`src/rtl/cpu_mips.sv`:
```
// ============================================================================
// Module      : cpu_mips
// Description : Single-cycle 32-bit MIPS subset core fetching from 128-bit
//               lines. Optional macro CPUMIPS_JUMP_EN enables the j instruction.
// Revision    : 1.0 - initial release
// ============================================================================
`default_nettype none

module cpu_mips #(
    parameter logic [31:0] PC_RESET = 32'h0000_0000
) (
    input  logic         clk,
    input  logic         rstn,
    input  logic [127:0] ii_miss_data,
    input  logic [127:0] id_miss_data,
    output logic [31:0]  oi_addr,
    output logic [31:0]  od_addr,
    output logic [31:0]  od_write_data,
    output logic         od_SIG_write
);

    localparam logic [5:0] c_OP_RTYPE = 6'h00;
    localparam logic [5:0] c_OP_J     = 6'h02;
    localparam logic [5:0] c_OP_BEQ   = 6'h04;
    localparam logic [5:0] c_OP_ADDI  = 6'h08;
    localparam logic [5:0] c_OP_LW    = 6'h23;
    localparam logic [5:0] c_OP_SW    = 6'h2B;

    localparam logic [2:0] c_ALU_ADD = 3'd0;
    localparam logic [2:0] c_ALU_SUB = 3'd1;
    localparam logic [2:0] c_ALU_AND = 3'd2;
    localparam logic [2:0] c_ALU_OR  = 3'd3;
    localparam logic [2:0] c_ALU_SLT = 3'd4;

    logic [31:0] r_pc;
    logic [31:0] r_regs [0:31];

    logic [31:0] w_instr;
    logic [5:0]  w_op;
    logic [4:0]  w_rs;
    logic [4:0]  w_rt;
    logic [4:0]  w_rd;
    logic [5:0]  w_funct;
    logic [31:0] w_simm;
    logic [31:0] w_rs_val;
    logic [31:0] w_rt_val;
    logic [31:0] w_alu_b;
    logic [2:0]  w_alu_op;
    logic [31:0] w_alu_res;
    logic        w_we;
    logic [4:0]  w_wa;
    logic        w_mem_rd;
    logic        w_store;
    logic        w_branch;
    logic        w_jump;
    logic [31:0] w_load_data;
    logic [31:0] w_wb_data;
    logic [31:0] w_pc4;
    logic [31:0] w_pc_next;
    logic        w_unused_shamt;

    // PC bits [3:2] pick the word, so the program wraps over the same line.
    assign w_instr  = ii_miss_data[{r_pc[3:2], 5'b0} +: 32];
    assign w_op     = w_instr[31:26];
    assign w_rs     = w_instr[25:21];
    assign w_rt     = w_instr[20:16];
    assign w_rd     = w_instr[15:11];
    assign w_funct  = w_instr[5:0];
    assign w_simm   = {{16{w_instr[15]}}, w_instr[15:0]};
    assign w_unused_shamt = ^w_instr[10:6];

    assign w_rs_val = (w_rs == 5'd0) ? 32'd0 : r_regs[w_rs];
    assign w_rt_val = (w_rt == 5'd0) ? 32'd0 : r_regs[w_rt];

    always_comb begin
        w_alu_b  = w_rt_val;
        w_alu_op = c_ALU_ADD;
        w_we     = 1'b0;
        w_wa     = w_rd;
        w_mem_rd = 1'b0;
        w_store  = 1'b0;
        w_branch = 1'b0;
        w_jump   = 1'b0;
        case (w_op)
            c_OP_RTYPE: begin
                case (w_funct)
                    6'h20: begin w_alu_op = c_ALU_ADD; w_we = 1'b1; end
                    6'h22: begin w_alu_op = c_ALU_SUB; w_we = 1'b1; end
                    6'h24: begin w_alu_op = c_ALU_AND; w_we = 1'b1; end
                    6'h25: begin w_alu_op = c_ALU_OR;  w_we = 1'b1; end
                    6'h2A: begin w_alu_op = c_ALU_SLT; w_we = 1'b1; end
                    default: w_we = 1'b0;
                endcase
            end
            c_OP_ADDI: begin
                w_alu_b = w_simm;
                w_we    = 1'b1;
                w_wa    = w_rt;
            end
            c_OP_LW: begin
                w_alu_b  = w_simm;
                w_we     = 1'b1;
                w_wa     = w_rt;
                w_mem_rd = 1'b1;
            end
            c_OP_SW: begin
                w_alu_b = w_simm;
                w_store = 1'b1;
            end
            c_OP_BEQ: begin
                w_alu_op = c_ALU_SUB;
                w_branch = 1'b1;
            end
`ifdef CPUMIPS_JUMP_EN
            c_OP_J: w_jump = 1'b1;
`else
            c_OP_J: w_jump = 1'b0;
`endif
            default: w_we = 1'b0;
        endcase
    end

    always_comb begin
        w_alu_res = 32'd0;
        case (w_alu_op)
            c_ALU_ADD: w_alu_res = w_rs_val + w_alu_b;
            c_ALU_SUB: w_alu_res = w_rs_val - w_alu_b;
            c_ALU_AND: w_alu_res = w_rs_val & w_alu_b;
            c_ALU_OR:  w_alu_res = w_rs_val | w_alu_b;
            c_ALU_SLT: w_alu_res = {31'd0, $signed(w_rs_val) < $signed(w_alu_b)};
            default:   w_alu_res = 32'd0;
        endcase
    end

    assign w_load_data = id_miss_data[{w_alu_res[3:2], 5'b0} +: 32];
    assign w_wb_data   = w_mem_rd ? w_load_data : w_alu_res;

    assign w_pc4 = r_pc + 32'd4;

    always_comb begin
        w_pc_next = w_pc4;
        if (w_jump)
            w_pc_next = {w_pc4[31:28], w_instr[25:0], 2'b00};
        else if (w_branch && (w_rs_val == w_rt_val))
            w_pc_next = w_pc4 + {w_simm[29:0], 2'b00};
    end

    always_ff @(posedge clk) begin
        if (rstn) begin
            r_pc <= PC_RESET;
            for (int i = 0; i < 32; i++)
                r_regs[i] <= 32'(i);
        end else begin
            r_pc <= w_pc_next;
            if (w_we && (w_wa != 5'd0))
                r_regs[w_wa] <= w_wb_data;
        end
    end

    assign oi_addr       = r_pc;
    assign od_addr       = w_alu_res;
    assign od_write_data = w_rt_val;
    // Store strobe is suppressed while reset is held so memory never sees a write.
    assign od_SIG_write  = w_store & ~rstn;

endmodule

`default_nettype wire

```
`config.mk`:
```
export PLATFORM = asap7
export DESIGN_NAME = cpu_mips
export DESIGN_NICKNAME = d
export VERILOG_FILES = /design/src/rtl/cpu_mips.sv
export SDC_FILE = /design/constraint.sdc
export NUM_CORES = 2
export LEC_CHECK = 0
export ABC_AREA = 1
export BUFFER_PORTS_ARGS = -buffer_cell BUFx2_ASAP7_75t_R
export CELL_PAD_IN_SITES_DETAIL_PLACEMENT = 0
export CELL_PAD_IN_SITES_GLOBAL_PLACEMENT = 1
export CORE_MARGIN = 1
export CORE_UTILIZATION = 30
export CORNER = TC
export DETAILED_ROUTE_END_ITERATION = 8
export PLACE_DENSITY_LB_ADDON = 0.1
export SYNTH_ARGS = -nofsm -noshare
export SYNTH_HDL_FRONTEND = slang
export SYNTH_SLANG_ARGS = --single-unit
```
`constraint.sdc`:
```
# times in ps, capacitances in fF
create_clock -name clk -period 1178 [get_ports clk]
set_clock_uncertainty 15 [all_clocks]
set_input_delay 58.9 -clock clk [delete_from_list [all_inputs] [get_ports clk]]
set_output_delay 58.9 -clock clk [all_outputs]
set_load 1 [all_outputs]
```
==> flow_summary.ini <==
[placed_design]
dp_hpwl_um = 39700
place_ws_ps = 38.3
io_buffers = 352
gp_congestion = 0.625

[logic_synthesis]
ys_types = 46
yosysTopAreaCell = DFFHQNx1
yosysWarnings = 1
syn_area_per_cell_um2 = 0.116
synthCells = 10800
ys.flop_type = DFFHQNx1
mappedNetlistArea_um2 = 1250
synth-seq-cells = 1022
ys_seq_area_share_pct = 23.9
yosys-top-cells-area = DFFHQNx1, OAI21x1, NAND2x1, AOI21x1, NOR2x1
yosys.area.top_type_share_pct = 23.9
async_flop_share_pct = 0

[power]
p_per_area_nw_per_um2 = 3280
p_total_mw = 4.30
leakage_nw = 1200
peakVddDrop_uv = 1750

[setup_path]
cp_slowest_cell = DFFHQNx2
crit_buf_inv = 5
critPathKind = reg2out
reg2reg_slack_ps = 62
crit_cells = 26
crit_start = oi_addr[2]
cp.arrival_ps = 1086
start_kind = register
path_delay_family = simple AND/OR/NAND/NOR gates
required_ps = 1104
slowest_delay_ps = 85
crit_path_max_fanout = 29
crit_end = od_addr[31]
rr_worst_depth = 27
cp-end-kind = output port
r2r-start = oi_addr[2]
r2r-end = r_regs[21][9]

[floorplanning]
core_region_area_um2 = 4140
dieArea_um2 = 4420
io-pin-count = 355
start_util_pct = 30.1
row_count = 238
die_y_um = 66.5
die_x_um = 66.5

[layout]
area_growth_pct = 5.03
diodes = 0
nNetsFinal = 11100
drive_gt1_share_pct = 15.5

[clocking]
cts.path.max_buffers = 4
h-tree-depth = 3
cts_sinks = 1022
numCtsBuffers = 75
path_clk_slew_ps = 19
cts_tree = built
cts_root_buf = BUFx16f
clk_latency_ps = 125

[timing]
hold_violations = 0
max_freq_mhz = 862
setup_viol = 0
post-route-period-util_pct = 98.5
worst_slew_pin_slew_ps = 312
fin_ws_ps = 17.8
relSlewSlack_pct = 2.62
report.final.slew_viol_count = 0
min_period_ps = 1160
tns_ps = 0

[run_status]
status = completed

[routing]
drcViolationCount = 0
antenna_left = 0
dr.pass1.iters = 5
via_per_inst = 9.01
avgRoutedWirePerCell_um = 4.80
routed_wl_um = 55800
via_count = 105000
drt_iter0_drc = 1295

[global_routing]
grt_use_total_pct = 14.5
grt_max_degree = 105
grt_overflow = 0
first_global_vias = 86500
grt_pass1_wl_um = 72500

[job]
drv_cap = 0

[min_path]
min_path_type = in2reg
## metrics by stage
step | hold slack, ps | std cells | instance area, µm² | util, %
6_report | 23.9 | 11600 | 1310 | 31.7
5_1_grt | 13.8 | 11600 | 1310 | 31.7
4_1_cts | 2.47 | 11600 | 1300 | 31.5
3_5_place_dp | 38.3 | 11400 | 1260 | 30.5
3_3_place_gp | 38.4 | 11400 | 1260 | 30.5
2_1_floorplan | 36.4 | 10800 | 1250 | -
## how the worst min path moves through the flow
| stage | slack (ps) | cells after the start | start | to |
|---|---|---|---|---|
| after global placement | 38 | 1 | r_regs[6][3] | r_regs[6][3] |
| after detailed placement | 38 | 1 | r_regs[18][3] | r_regs[18][3] |
| final | 24 | 6 | id_miss_data[37] | r_regs[24][5] |
| after global routing | 14 | 6 | id_miss_data[37] | r_regs[29][5] |
| after CTS | 2 | 6 | id_miss_data[37] | r_regs[24][5] |
| after floorplan | 36 | 1 | r_regs[6][3] | r_regs[6][3] |
## tightest hold or removal path, stage by stage
cell and delay [ps]:
BUFx2 16, NAND2x1 11, AO21x1 21, NAND2x1 11, AOI21x1 39, OAI21x1 16
## cell type report
cell class / count / area [µm²]
Fill cell: 20000 / 2830
Clock inverter: 16 / 2.03
Clock buffer: 114 / 37.1
Timing Repair inverter: 1 / 0.0875
Timing Repair Buffer: 845 / 81.2
Tie cell: 2 / 0.0875
Tap cell: 716 / 20.9
Inverter: 1133 / 50.4
Multi-Input combinational cell: 7759 / 822
Sequential cell: 1022 / 298
## what timing repair did
| item | 4_1_cts | 5_1_grt |
|---|---|---|
| gates resized for setup | 6 | 31 |
| gates cloned | 0 | 4 |
| hold buffers | 13 | 0 |
| pin swaps | 2 | 12 |
| hold endpoints to repair | 9 | 0 |
| setup buffers | 10 | 42 |
| endpoints found under the setup margin | 3 | 8 |
## cells by family after synthesis
family,after synthesis,synth area share (%)
buffers and inverters,1998,10.4
adder cells (fa/ha/maj),18,0.230
XOR/XNOR,124,1.60
AND/OR/NAND/NOR,3744,27.8
AO/OA/AOI/OAI,3873,36.1
other,1,0.00350
flip-flops,1022,23.9
## state kept, by name, indices dropped and copies added, names as in the netlist
name and count:
r_regs 992, oi_addr 30
## power breakdown
group / switching [mW] / internal [mW] / leakage, nW
sequential: 0.00224 / 1.03 / 223
clock: 0.447 / 0.702 / 60.9
combinational: 1.55 / 0.564 / 914
## cell usage after synthesis (6+ instances only)
library cell / count
AND2x2: 263
AND3x1: 145
AND4x1: 14
AO21x1: 427
AO221x1: 18
AO22x1: 14
AOI211x1: 164
AOI21x1: 1049
AOI221x1: 9
AOI22x1: 48
BUFx12f: 13
BUFx2: 431
BUFx3: 239
BUFx4: 16
BUFx4f: 55
BUFx5: 21
BUFx6f: 90
DFFHQNx1: 1022
FAx1: 7
INVx1: 1107
INVx2: 19
INVx3: 6
MAJx2: 11
NAND2x1: 1511
NAND2x2: 42
NAND3x1: 91
NOR2x1: 1137
NOR2x2: 26
NOR3x1: 112
OA211x2: 22
OA21x2: 161
OAI21x1: 1908
OAI22x1: 50
OR2x2: 18
OR3x1: 375
XNOR2x2: 19
XOR2x2: 101
## layout by cell type (no fill, tap or decap), types with 161 or more instances in the layout
cell	synthesis	layout
AO21x1	427	427
NAND2x1	1511	1507
OR3x1	375	375
BUFx3	239	314
AND2x2	263	263
OAI21x1	1908	1908
DFFHQNx1	1022	1020
OA21x2	161	161
NOR2x1	1137	1133
AOI21x1	1049	1049
AOI211x1	164	164
INVx1	1107	1100
BUFx2	431	377
## layer usage
layer  wire length [µm]  track usage (%)  vias up
M1                    -                -    35500
M4                 5480             4.76      518
M7                    0                0        -
M5                  997             1.86        8
M3                26800             29.6     6436
M6                   77            0.189        2
M2                22400             34.1    62200
Power figures use the tool's default switching activity.
